## config.mk

```make
export PLATFORM = asap7
export DESIGN_NAME = data_mem_dump_reader
export DESIGN_NICKNAME = d
export VERILOG_FILES = /design/src/rtl/data_mem_dump_reader_pkg.sv /design/src/rtl/data_mem_dump_reader.sv
export SDC_FILE = /design/constraint.sdc
export NUM_CORES = 1
export LEC_CHECK = 0
export ABC_CLOCK_PERIOD_IN_PS = 330
export BUFFER_PORTS_ARGS = -buffer_cell BUFx2_ASAP7_75t_R
export CORE_MARGIN = 2.5
export CORE_UTILIZATION = 45
export CORNER = TC
export DETAILED_ROUTE_END_ITERATION = 10
export GPL_TIMING_DRIVEN = 0
export PLACE_DENSITY = 0.79
export RECOVER_POWER = 25
export SLEW_MARGIN = 25
export SYNTH_ARGS = -nofsm -noshare
export SYNTH_HDL_FRONTEND = slang
export SYNTH_SLANG_ARGS = --single-unit
```

## constraint.sdc

```tcl
# times in ps, capacitances in fF
create_clock -name clock -period 330 [get_ports clock]
set_input_delay 33 -clock clock [delete_from_list [all_inputs] [get_ports clock]]
set_output_delay 33 -clock clock [all_outputs]
set_load 2 [all_outputs]
```

## src/rtl/data_mem_dump_reader_pkg.sv

```systemverilog
// Shared constants for the data memory readback unit: widths common to the
// data memory and processor top, plus the dump FSM state encoding.
package data_mem_dump_reader_pkg;

    localparam int DATA_W_DEF = 16;
    localparam int ADDR_W_DEF = 10;

    typedef enum logic [2:0] {
        ST_IDLE    = 3'd0,
        ST_ISSUE   = 3'd1,
        ST_CAPTURE = 3'd2,
        ST_SEND    = 3'd3,
        ST_FINISH  = 3'd4
    } state_t;

endpackage

```

## src/rtl/data_mem_dump_reader.sv

```systemverilog
// Data memory dump reader: on an accepted start it freezes the processor,
// walks the latched inclusive address range one word at a time and emits
// each word on a valid/ready stream tagged with its address and a last flag.
module data_mem_dump_reader
    import data_mem_dump_reader_pkg::*;
#(
    parameter int DATA_W = DATA_W_DEF,
    parameter int ADDR_W = ADDR_W_DEF
) (
    input  logic              clock,
    input  logic              reset,
    input  logic              start,
    input  logic [ADDR_W-1:0] first_addr,
    input  logic [ADDR_W-1:0] last_addr,
    output logic              busy,
    output logic              halt,
    output logic              err,
    output logic              done,
    output logic              mem_rd_en,
    output logic [ADDR_W-1:0] mem_addr,
    input  logic [DATA_W-1:0] mem_rd_data,
    output logic              out_valid,
    input  logic              out_ready,
    output logic [DATA_W-1:0] out_data,
    output logic [ADDR_W-1:0] out_addr,
    output logic              out_last
);

    state_t            r_state;
    state_t            w_next_state;
    logic              w_accept;
    logic              w_reject;
    logic              w_handshake;
    logic [ADDR_W-1:0] r_cur;
    logic [ADDR_W-1:0] r_last_addr;
    logic [ADDR_W-1:0] r_out_addr;
    logic [DATA_W-1:0] r_out_data;
    logic              r_out_last;
    logic              r_err;

    // State register; reset aborts any dump in progress without done/err.
    // NOTE: sequential state uses non-blocking (<=) so every flop samples
    // the pre-edge values of the others, independent of statement order.
    always_ff @(posedge clock) begin
        if (reset) r_state <= ST_IDLE;
        else       r_state <= w_next_state;
    end

    // Next-state decode and state-derived outputs.
    // NOTE: every signal gets a default before the case so no path leaves
    // it unassigned, which would otherwise infer a latch.
    always_comb begin
        w_next_state = r_state;
        w_accept     = 1'b0;
        w_reject     = 1'b0;
        w_handshake  = 1'b0;
        busy         = (r_state != ST_IDLE);
        halt         = (r_state != ST_IDLE);
        mem_rd_en    = 1'b0;
        out_valid    = 1'b0;
        done         = 1'b0;
        case (r_state)
            ST_IDLE: begin
                if (start) begin
                    if (first_addr <= last_addr) begin
                        w_accept     = 1'b1;
                        w_next_state = ST_ISSUE;
                    end else begin
                        w_reject     = 1'b1;
                    end
                end
            end
            ST_ISSUE: begin
                mem_rd_en    = 1'b1;
                w_next_state = ST_CAPTURE;
            end
            ST_CAPTURE: begin
                w_next_state = ST_SEND;
            end
            ST_SEND: begin
                out_valid = 1'b1;
                if (out_ready) begin
                    w_handshake  = 1'b1;
                    w_next_state = r_out_last ? ST_FINISH : ST_ISSUE;
                end
            end
            ST_FINISH: begin
                done         = 1'b1;
                w_next_state = ST_IDLE;
            end
            default: begin
                w_next_state = ST_IDLE;
            end
        endcase
    end

    // Address counter, latched bound, captured output word and err pulse.
    // The last-word compare is taken before any increment, and the counter
    // only advances on non-final handshakes, so it never wraps past the top.
    always_ff @(posedge clock) begin
        if (reset) begin
            r_cur       <= '0;
            r_last_addr <= '0;
            r_out_data  <= '0;
            r_out_addr  <= '0;
            r_out_last  <= 1'b0;
            r_err       <= 1'b0;
        end else begin
            r_err <= w_reject;
            if (w_accept) begin
                r_cur       <= first_addr;
                r_last_addr <= last_addr;
            end
            if (r_state == ST_CAPTURE) begin
                r_out_data <= mem_rd_data;
                r_out_addr <= r_cur;
                r_out_last <= (r_cur == r_last_addr);
            end
            if (w_handshake && !r_out_last) begin
                r_cur <= r_cur + ADDR_W'(1);
            end
        end
    end

    assign mem_addr = r_cur;
    assign out_data = r_out_data;
    assign out_addr = r_out_addr;
    assign out_last = r_out_last;
    assign err      = r_err;

endmodule

```

==> impl_metrics.env, run 1 <==
export IMPL_netlist_area_um2=39.0
export IMPL_synth_xor_area_frac=0.0871
export IMPL_post_cts_repair_setup_buffers=0
export IMPL_cp_required_ps=378
export IMPL_grt_pass1_wl_um=1410
export IMPL_grt_pass1_vias=2746
export IMPL_path_clk_slew_ps=49
export IMPL_vias_per_cell=6.21
export IMPL_crit_chain="NAND2x1 -> OR4x1 -> OR3x1 -> OR3x1 -> XNOR2x2 -> AND2x2 -> OA21x2"
export IMPL_yosysTopAreaCellShare=0.381
export IMPL_antenna_left=0
export IMPL_multi_input_area_um2=20.2
export IMPL_layout_setup_ws_ps=14.6
export IMPL_drt_wl_total_um=920
export IMPL_synthAdderAreaFrac=0.00337
export IMPL_design_area_um2=48.2
export IMPL_max_cap_violations=0
export IMPL_die_area_um2=205
export IMPL_gp_congestion=0.500
export IMPL_io_buffers=82
export IMPL_min_period_over_period=0.956
export IMPL_netlist_top_cell_by_area="DFFHQNx1"
export IMPL_power_leakage_uw=0.0439
export IMPL_synth_compound_area_frac=0.219
export IMPL_cts_tree="built"
export IMPL_hp_class="in2reg"
export IMPL_htreeDepth=2
export IMPL_relSlewSlack=0.816
export IMPL_hold_violations=0
export IMPL_cts_sinks=51
export IMPL_slowest_stage="DFFHQNx2"
export IMPL_syn_to_final_growth_pct=23.7
export IMPL_crit_path_start_kind="flip-flop"
export IMPL_drtPass1Iterations=4
export IMPL_syn_inst=311
export IMPL_r2r_end="mem_addr[8]"
export IMPL_finalNetCount=445
export IMPL_synthTopCellsByArea="DFFHQNx1 (38%), OA211x2 (13%), XNOR2x2 (7.8%)"
export IMPL_die_y_um=14.3
export IMPL_final_layout_size_suffix_gt1_frac=0.530
export IMPL_max_freq_mhz=3170
export IMPL_power_density_mw_per_mm2=10400
export IMPL_synth_comb_area_leader="compound AO/OA/AOI/OAI gates"
export IMPL_reg2reg_depth=7
export IMPL_dpl_hpwl_um=774
export IMPL_fillCellCount=442
export IMPL_cts_made_buffers=5
export IMPL_drtIter0Drc=92
export IMPL_via_count=2931
export IMPL_placed_area_um2=46.9
export IMPL_vdd_ir_drop_max_uv=3640
export IMPL_clockRootBuffer="BUFx2"
export IMPL_clk_path_buf_depth=2
export IMPL_crit_path_end_kind="flip-flop"
export IMPL_path_max_fanout=7
export IMPL_crit_top_cell="OR3x1"
export IMPL_yosys_area_share_simple=0.209
export IMPL_hold_slack_ps=3.49
export IMPL_rsz0062_at_grt="false"
export IMPL_hp_start="last_addr[1]"
export IMPL_timing_final_setup_violations=0
export IMPL_final_seq_area_um2=14.9
export IMPL_drt_wirelength_per_cell_um=1.95
export IMPL_grt_ovfl_total=0
export IMPL_period_minus_slack_ps=315
export IMPL_avgSynthCellArea_um2=0.125
export IMPL_syn_num_nets=351
export IMPL_ys_types=28
export IMPL_drc_errors=0
export IMPL_core_area_um2=82.3
export IMPL_start_util=0.474
export IMPL_slew_violations=0
export IMPL_io_pins=83
export IMPL_grt_max_degree=17
export IMPL_hold_path_depth=2
export IMPL_preCtsSetupSlack_ps=14.5
export IMPL_diodes=0
export IMPL_cpPeakStageDelay_ps=78
export IMPL_hold_end="r_last_addr[1]"
export IMPL_die_w_um=14.3
export IMPL_crit_arrival_ps=363
export IMPL_status="completed"
export IMPL_synth_warnings=1
export IMPL_critPathKind="reg2reg"
export IMPL_ys_ff_latch=51
export IMPL_tightestPinTransition_ps=58.8
export IMPL_rrSetupSlack_ps=15
export IMPL_track_usage=0.0525
export IMPL_row_count=33
export IMPL_fin_worst_skew_ps=6.69
export IMPL_clock_latency_ps=58
export IMPL_ys_seq_area_frac=0.381
export IMPL_final_setup_tns_ps=0
export IMPL_crit_reg2reg_launch="r_state[2]"
[power by group]
part           switching (uW)  internal (uW)  total [uW]
logic                    76.1           85.8         162
registers                15.9            217         233
clock network            59.9           48.2         108
[cell usage in the layout (no fill, tap or decap), types with 3 or more instances in the layout]
| cell | Yosys | layout |
|---|---|---|
| INVx1 | 61 | 61 |
| AOI21x1 | 4 | 4 |
| OR4x1 | 3 | 3 |
| OR3x1 | 7 | 7 |
| OA211x2 | 43 | 43 |
| AND2x2 | 8 | 8 |
| AND3x1 | 9 | 9 |
| AND4x1 | 5 | 5 |
| BUFx3 | 3 | 3 |
| OAI22x1 | 4 | 4 |
| XNOR2x2 | 19 | 19 |
| OR2x2 | 18 | 18 |
| OA21x2 | 12 | 12 |
| DFFHQNx1 | 51 | 50 |
| BUFx2 | 11 | 103 |
| NAND2x1 | 29 | 29 |
| NOR2x1 | 8 | 8 |
[routing by layer]
| layer | routed length, um | global-route usage | up-vias | share of wire |
|---|---|---|---|---|
| M7 | 0 | 0 | - | 0 |
| M6 | 0 | 0 | 0 | 0 |
| M5 | 39 | 0.0145 | 0 | 0.042 |
| M4 | 107 | 0.0309 | 34 | 0.12 |
| M3 | 399 | 0.0972 | 169 | 0.43 |
| M2 | 374 | 0.114 | 1524 | 0.41 |
| M1 | - | - | 1204 | - |
[critical path, delay by kind of cell, from the launching register on]
family           cells  cell delay, ps
XOR/XNOR             1              32
flip-flops           1              78
AO/OA/AOI/OAI        1              19
AND/OR/NAND/NOR      5             173
[cell usage after synthesis (all sizes together)]
| cell type | number |
|---|---|
| OA211 | 43 |
| INV | 61 |
| AND3 | 9 |
| OR4 | 3 |
| OAI22 | 4 |
| BUF | 15 |
| AOI22 | 2 |
| NOR2 | 8 |
| AO222 | 1 |
| AO21 | 2 |
| NOR3 | 2 |
| OAI21 | 2 |
| OA22 | 1 |
| AO31 | 1 |
| NAND2 | 29 |
| AOI21 | 4 |
| AND4 | 5 |
| XNOR2 | 21 |
| OA21 | 12 |
| DFFHQN | 51 |
| MAJ | 1 |
| OR2 | 18 |
| OR3 | 7 |
| AND5 | 1 |
| AND2 | 8 |
[logic make-up after synthesis]
group           after synthesis
buf+inv                      76
flops                        51
compound gates               72
simple gates                 90
fa+ha+maj                     1
xor+xnor                     21
[flip-flops by register name, summed over array words and instances, names as in the netlist]
| signal | cells |
|---|---|
| mem_addr | 10 |
| out_last | 1 |
| r_state | 3 |
| err | 1 |
| r_last_addr | 10 |
| out_data | 16 |
| out_addr | 10 |
[layout make-up]
type,count,share of cell area
flip-flops and latches,51,0.309
inverters,61,0.0553
well taps,66,0.0399
plain buffers,15,0.0251
repair buffers,87,0.132
clock inverters,2,0.00302
multi-input cells,184,0.420
clock buffers,6,0.0166
[stage by stage]
step	total power, uW	std cells	utilization
2_1_floorplan	358	311	-
3_3_place_gp	402	459	0.570
3_5_place_dp	404	459	0.570
4_1_cts	506	469	0.583
5_1_grt	520	472	0.586
6_report	503	472	0.586
[what timing repair did]
item	4_1_cts	5_1_grt
hold buffers	2	3
endpoints found under the setup margin	0	1
resized for setup	0	1
hold endpoints to repair	3	3
[worst max path at each step]
stage                from  slack [ps]  depth (start not counted)     endpoint
6_report       r_state[2]          15                          7  mem_addr[8]
5_1_grt        r_state[2]           6                          7  mem_addr[8]
4_1_cts        r_state[2]           9                          7  mem_addr[8]
3_5_place_dp   r_state[2]          15                          7  mem_addr[8]
3_3_place_gp   r_state[2]          16                          7  mem_addr[8]
2_1_floorplan  r_state[2]          34                          7  mem_addr[8]
Note: power is estimated with default switching activity, not from simulation.
==> run 2: changes to the inputs <==
--- a/config.mk
+++ b/config.mk
@@ -14,6 +14,7 @@
 export GPL_TIMING_DRIVEN = 0
 export PLACE_DENSITY = 0.79
 export RECOVER_POWER = 25
+export REMOVE_ABC_BUFFERS = 1
 export SLEW_MARGIN = 25
 export SYNTH_ARGS = -nofsm -noshare
 export SYNTH_HDL_FRONTEND = slang
==> run 2 against run 1 <==
Net effect:
- worst hold slack got worse by 1.7 ps
- setup slack better by 2.1 ps
- clock skew is 0.63 ps lower
- final cell count down 1.9%
- maximum frequency grew 0.69%
- cell area decreased by 0.73%
- sequential power hardly changed
- flip-flop and latch count stayed put
- combinational power hardly changed
- critical endpoint unchanged
- highest routed layer unchanged
==> impl_metrics.env, run 2 (synthesis gave the netlist of run 1 again) <==
export IMPL_drt_wl_total_um=858
export IMPL_hold_violations=0
export IMPL_cts_tree="built"
export IMPL_hold_slack_ps=1.83
export IMPL_tightestPinTransition_ps=208
export IMPL_swShare=0.297
export IMPL_core_area_um2=82.3
export IMPL_drt_wirelength_per_cell_um=1.85
export IMPL_cp_top_family="simple AND/OR/NAND/NOR gates"
export IMPL_syn_to_final_growth_pct=22.8
export IMPL_io_pins=83
export IMPL_grt_pass1_wl_um=1370
export IMPL_drtIter0Drc=62
export IMPL_cp_required_ps=376
export IMPL_gp_congestion=0.525
export IMPL_slew_violations=0
export IMPL_hp_start="first_addr[0]"
export IMPL_p_clk_frac=0.210
export IMPL_grt_max_degree=30
export IMPL_route_m4_wl_um=94
export IMPL_period_minus_slack_ps=313
export IMPL_crit_path_start_kind="flip-flop"
export IMPL_fin_worst_skew_ps=6.06
export IMPL_crit_top_cell="OR3x1"
export IMPL_m3_length_um=337
export IMPL_clockRootBuffer="BUFx2"
export IMPL_timing_final_setup_violations=0
export IMPL_via_count=2828
export IMPL_layout_setup_ws_ps=16.7
export IMPL_relSlewSlack=0.350
export IMPL_final_cell_mix="BUFx2 (90), INVx1 (61), DFFHQNx1 (50)"
export IMPL_min_period_over_period=0.949
export IMPL_path_max_fanout=7
export IMPL_largest_reg_flops=16
export IMPL_dpl_hpwl_um=700
export IMPL_row_count=33
export IMPL_die_area_um2=205
export IMPL_slowest_stage="DFFHQNx2"
export IMPL_cp_num_buf_inv=0
export IMPL_crit_path_end_kind="flip-flop"
export IMPL_clk_path_buf_depth=2
export IMPL_max_cap_violations=0
export IMPL_cp_depth=7
export IMPL_cts_sinks=51
export IMPL_grt_ovfl_total=0
export IMPL_worstSetupEndpoint="mem_addr[8]"
export IMPL_crit_arrival_ps=360
export IMPL_max_freq_mhz=3190
export IMPL_grt_pass1_vias=2653
export IMPL_crit_reg2reg_launch="r_state[2]"
export IMPL_cpPeakStageDelay_ps=78
export IMPL_crit_chain="NAND2x1 -> OR4x1 -> OR3x1 -> OR3x1 -> XNOR2x2 -> AND2x2 -> OA21x2"
export IMPL_diodes=0
export IMPL_drc_errors=0
export IMPL_vias_per_cell=6.11
export IMPL_preCtsSetupSlack_ps=-15.9
export IMPL_cts_made_buffers=5
export IMPL_layout_commonest_cell="BUFx2"
export IMPL_vdd_ir_drop_max_uv=3450
export IMPL_status="completed"
export IMPL_drtPass1Iterations=4
export IMPL_finalNetCount=437
export IMPL_comb_power_share=0.326
export IMPL_critPathKind="reg2reg"
export IMPL_htreeDepth=2
export IMPL_path_clk_slew_ps=46
export IMPL_r2r_end="mem_addr[8]"
export IMPL_die_w_um=14.3
export IMPL_rsz0062_at_grt="false"
export IMPL_track_usage=0.0509
export IMPL_die_y_um=14.3
export IMPL_rrSetupSlack_ps=17
export IMPL_p_switching_uw=148
export IMPL_p_seq_frac=0.464
export IMPL_final_layout_size_suffix_gt1_frac=0.519
export IMPL_antenna_left=0
export IMPL_hp_class="in2reg"
export IMPL_p_int_uw=350
export IMPL_fillCellCount=441
export IMPL_reg2reg_depth=7
export IMPL_cp_startpoint="r_state[2]"
export IMPL_m2_length_um=384
export IMPL_power_density_mw_per_mm2=10400
export IMPL_power_leakage_uw=0.0440
export IMPL_io_buffers=82
export IMPL_clock_latency_ps=58
export IMPL_start_util=0.474
-- run 2: changes by cell type in the layout (fill, tap and decap cells not counted), sizes merged --
| cell | previous run | this run |
|---|---|---|
| BUF | 108 | 100 |
| INV | 63 | 62 |
-- run 2: what timing repair did --
action | in CTS | in global routing
resized for setup | 0 | 1
hold buffers | 2 | 1
setup buffers | 2 | 2
endpoints found under the setup margin | 3 | 5
pin swaps | 0 | 1
hold endpoints to repair | 3 | 1
-- run 2: through the flow --
stage / TNS [ps] / std cells / total power (uW) / utilization / cell area, um^2
after detailed placement: -42.7 / 449 / 401 / 0.564 / 46.4
after CTS: 0 / 460 / 501 / 0.579 / 47.6
final: 0 / 463 / 499 / 0.582 / 47.9
after global placement: -1376 / 444 / 397 / 0.555 / 45.7
after global routing: 0 / 463 / 517 / 0.582 / 47.9
after floorplan: -379 / 296 / 352 / - / 37.8
-- run 2: power groups by stage --
stage / Sequential (uW) / Combinational [uW] / Clock, uW
after floorplan: 240 / 112 / 0
after detailed placement: 242 / 160 / 0
after global routing: 233 / 173 / 111
after CTS: 231 / 164 / 106
after global placement: 241 / 155 / 0
final: 231 / 163 / 105
-- run 2: per-layer routing --
layer / global-route usage / part of all wire
M2: 0.119 / 0.45
M3: 0.0841 / 0.39
M4: 0.0313 / 0.11
M5: 0.0174 / 0.048
M6: 0 / 0
M7: 0 / 0
-- run 2: layout make-up --
type	count	area, um^2	area share
clock inverter	1	0.0729	0.00152
multi-input combinational	184	20.2	0.423
tap	66	1.92	0.0402
timing repair buffer	94	7.28	0.152
clock buffer	6	0.802	0.0168
sequential	51	14.9	0.311
inverter	61	2.67	0.0557
-- run 2: worst reg2reg max path: cells and delay by family, from the launching register on --
family	cells	stage delay (ps)
AND/OR/NAND/NOR	5	173
flip-flops	1	78
AO/OA/AOI/OAI	1	19
XOR/XNOR	1	32
-- run 2: how the worst min path moves through the flow --
stage,end,slack (ps),depth (start not counted)
global placement,mem_addr[7],55,2
floorplan,mem_addr[5],28,1
global route,mem_addr[0],0.3,3
CTS,mem_addr[0],0.1,3
detailed placement,mem_addr[5],55,2
finish,mem_addr[0],2,3
==> run 3: changes to the inputs <==
--- a/config.mk
+++ b/config.mk
@@ -5,14 +5,16 @@
 export SDC_FILE = /design/constraint.sdc
 export NUM_CORES = 1
 export LEC_CHECK = 0
+export ABC_AREA = 1
 export ABC_CLOCK_PERIOD_IN_PS = 330
 export BUFFER_PORTS_ARGS = -buffer_cell BUFx2_ASAP7_75t_R
 export CORE_MARGIN = 2.5
 export CORE_UTILIZATION = 45
 export CORNER = TC
+export CTS_CLUSTER_SIZE = 8
 export DETAILED_ROUTE_END_ITERATION = 10
 export GPL_TIMING_DRIVEN = 0
-export PLACE_DENSITY = 0.79
+export PLACE_DENSITY = 0.78
 export RECOVER_POWER = 25
 export REMOVE_ABC_BUFFERS = 1
 export SLEW_MARGIN = 25
==> run 3 against run 2 <==
Net effect:
- total power grew 69%
- worst hold slack lost 0.90 ps
- non-clock buffer count rose by 18
- flip-flop and latch count unchanged
- utilization up 0.47 points
- critical path type unchanged
- critical endpoint unchanged
- largest cell class unchanged
- largest power group is now combinational logic
==> impl_metrics.env, run 3 <==
export IMPL_dpl_hpwl_um=774
export IMPL_ys_ff_latch=51
export IMPL_cts_sinks=51
export IMPL_yosysTopAreaCellShare=0.336
export IMPL_finalNetCount=509
export IMPL_row_count=35
export IMPL_grt_ovfl_total=0
export IMPL_crit_chain="INVx1 -> AND3x1 -> AND3x2 -> INVx1 -> OAI21x1 -> INVx5 -> NAND2x1 -> AOI21x1"
export IMPL_synth_xor_area_frac=0.0959
export IMPL_fin_worst_skew_ps=6.17
export IMPL_crit_path_start_kind="flip-flop"
export IMPL_p_switching_uw=309
export IMPL_vdd_ir_drop_max_uv=4940
export IMPL_netlist_top_cell_by_area="DFFHQNx1"
export IMPL_critPathKind="reg2reg"
export IMPL_synthFlopType="DFFHQNx1"
export IMPL_tightestPinTransition_ps=114
export IMPL_final_cell_mix="BUFx2 (113), INVx1 (61), OA21x2 (57)"
export IMPL_final_seq_area_um2=14.9
export IMPL_die_w_um=14.9
export IMPL_cts_tree="built"
export IMPL_swShare=0.367
export IMPL_largest_reg_flops=16
export IMPL_clockRootBuffer="BUFx2"
export IMPL_async_reset_ff_frac=0
export IMPL_start_util=0.476
export IMPL_crit_path_end_kind="flip-flop"
export IMPL_crit_top_cell="INVx1"
export IMPL_synth_comb_area_leader="compound AO/OA/AOI/OAI gates"
export IMPL_drtPass1Iterations=3
export IMPL_m2_length_um=401
export IMPL_cp_num_buf_inv=3
export IMPL_drtIter0Drc=56
export IMPL_cpPeakStageDelay_ps=64
export IMPL_path_max_fanout=12
export IMPL_power_leakage_uw=0.0487
export IMPL_clock_latency_ps=59
export IMPL_status="completed"
export IMPL_drc_errors=0
export IMPL_cp_required_ps=387
export IMPL_clk_path_buf_depth=2
export IMPL_io_pins=83
export IMPL_slew_violations=0
export IMPL_final_layout_size_suffix_gt1_frac=0.458
export IMPL_gp_congestion=0.503
export IMPL_syn_inst=365
export IMPL_syn_to_final_growth_pct=23.2
export IMPL_synthAdderAreaFrac=0
export IMPL_synth_compound_area_frac=0.250
export IMPL_hold_violations=0
export IMPL_die_area_um2=222
export IMPL_netlist_area_um2=44.2
export IMPL_grt_max_degree=31
export IMPL_final_setup_tns_ps=0
export IMPL_synth_warnings=1
export IMPL_vias_per_cell=5.84
export IMPL_synth_most_common_cell="INVx1"
export IMPL_netlist_top_cells_count="INVx1 (62), OA21x2 (57), DFFHQNx1 (51)"
export IMPL_m3_length_um=421
export IMPL_comb_power_share=0.501
export IMPL_power_density_mw_per_mm2=15500
export IMPL_grt_pass1_vias=3042
export IMPL_ys_seq_area_frac=0.336
export IMPL_antenna_left=0
export IMPL_yosys_area_share_simple=0.223
export IMPL_route_m4_wl_um=91
export IMPL_via_count=3149
export IMPL_crit_arrival_ps=372
export IMPL_rsz0062_at_grt="false"
export IMPL_slowest_stage="DFFHQNx1"
export IMPL_rrSetupSlack_ps=15
export IMPL_avgSynthCellArea_um2=0.121
export IMPL_core_area_um2=92.9
export IMPL_multi_input_area_um2=25.2
export IMPL_layout_commonest_cell="BUFx2"
export IMPL_track_usage=0.0522
export IMPL_max_freq_mhz=3170
export IMPL_drt_wl_total_um=963
export IMPL_synthTopCellsByArea="DFFHQNx1 (34%), OA21x2 (13%), NOR2x1 (7.5%)"
export IMPL_p_int_uw=534
export IMPL_relSlewSlack=0.644
export IMPL_period_minus_slack_ps=315
export IMPL_hp_class="in2reg"
export IMPL_cp_top_family="simple AND/OR/NAND/NOR gates"
export IMPL_p_seq_frac=0.374
export IMPL_min_period_over_period=0.955
export IMPL_timing_final_setup_violations=0
export IMPL_cts_made_buffers=5
export IMPL_final_util=0.586
export IMPL_diodes=0
export IMPL_htreeDepth=2
export IMPL_io_buffers=82
export IMPL_p_clk_frac=0.125
export IMPL_grt_pass1_wl_um=1530
export IMPL_drt_wirelength_per_cell_um=1.79
export IMPL_ys_types=27
export IMPL_die_y_um=14.9
export IMPL_hold_slack_ps=0.937
export IMPL_fillCellCount=513
export IMPL_path_clk_slew_ps=47
export IMPL_max_cap_violations=0
## run 3: cell types whose count changed after synthesis, sizes merged, moves of 6 or more
cell / previous run / this run
AO21: 2 / 14
AOI21: 4 / 19
INV: 61 / 67
NOR2: 8 / 39
OA21: 12 / 57
OA211: 43 / 0
OAI21: 2 / 11
OR2: 18 / 1
XNOR2: 21 / 14
XOR2: 0 / 12
## run 3: what timing repair did
action                     4_1_cts  5_1_grt
hold endpoints to repair        25        1
resized for setup                3        1
setup endpoints to repair       36       26
gates cloned                     0        0
hold buffers                    25        1
setup buffers                    1        0
## run 3: kinds of logic after synthesis
| kind of cell | after synthesis |
|---|---|
| and+or+nand+nor | 102 |
| buffers and inverters | 82 |
| xor gates and xnor gates | 26 |
| DFF | 51 |
| AOI/OAI and AO/OA | 104 |
## run 3: final timing paths
kind                        from        endpoint  cells after the start
setup / recovery      r_state[1]     mem_addr[8]                      8
hold / removal      last_addr[9]  r_last_addr[9]                      3
setup reg to reg      r_state[1]     mem_addr[8]                      8
hold reg to reg   r_last_addr[2]  r_last_addr[2]                      2
## run 3: worst register-to-register path: stages, from the launching register on
cell and delay, ps:
DFFHQNx1 64, INVx1 19, AND3x1 36, AND3x2 55
INVx1 37, OAI21x1 39, INVx5 30, NAND2x1 21
AOI21x1 11
## run 3: area by class of cell
class                   instances  share of cell area
clock buffers                   6              0.0147
flip-flops and latches         51               0.273
repair buffers                112               0.154
multi-input cells             232               0.463
inverters                      67              0.0565
well taps                      70              0.0375
clock inverters                 1             0.00134
## run 3: per-stage QoR
| step | setup slack, ps | area (um^2) | total power [uW] | cells |
|---|---|---|---|---|
| 6_report | 14.9 | 54.5 | 843 | 539 |
| 5_1_grt | 1.22 | 54.5 | 880 | 539 |
| 4_1_cts | 7.25 | 54.3 | 851 | 538 |
| 3_5_place_dp | -57.0 | 51.5 | 743 | 505 |
| 3_3_place_gp | -58.4 | 51.1 | 738 | 502 |
| 2_1_floorplan | 3.91 | 43.1 | 638 | 350 |
## run 3: layer usage
| metal | vias to the layer above | global-route usage | part of all wire |
|---|---|---|---|
| M2 | 1632 | 0.117 | 0.42 |
| M6 | 0 | 0 | 0 |
| M4 | 37 | 0.0219 | 0.094 |
| M7 | - | 0 | 0 |
| M1 | 1344 | - | - |
| M5 | 0 | 0.0209 | 0.050 |
| M3 | 136 | 0.0958 | 0.44 |
## run 3: power by group through the flow
stage	sequential [uW]	clock, uW	combinational, uW
after floorplan	323	0	315
after global placement	326	0	412
after detailed placement	327	0	417
after CTS	315	107	428
after global routing	318	112	450
final	315	106	422
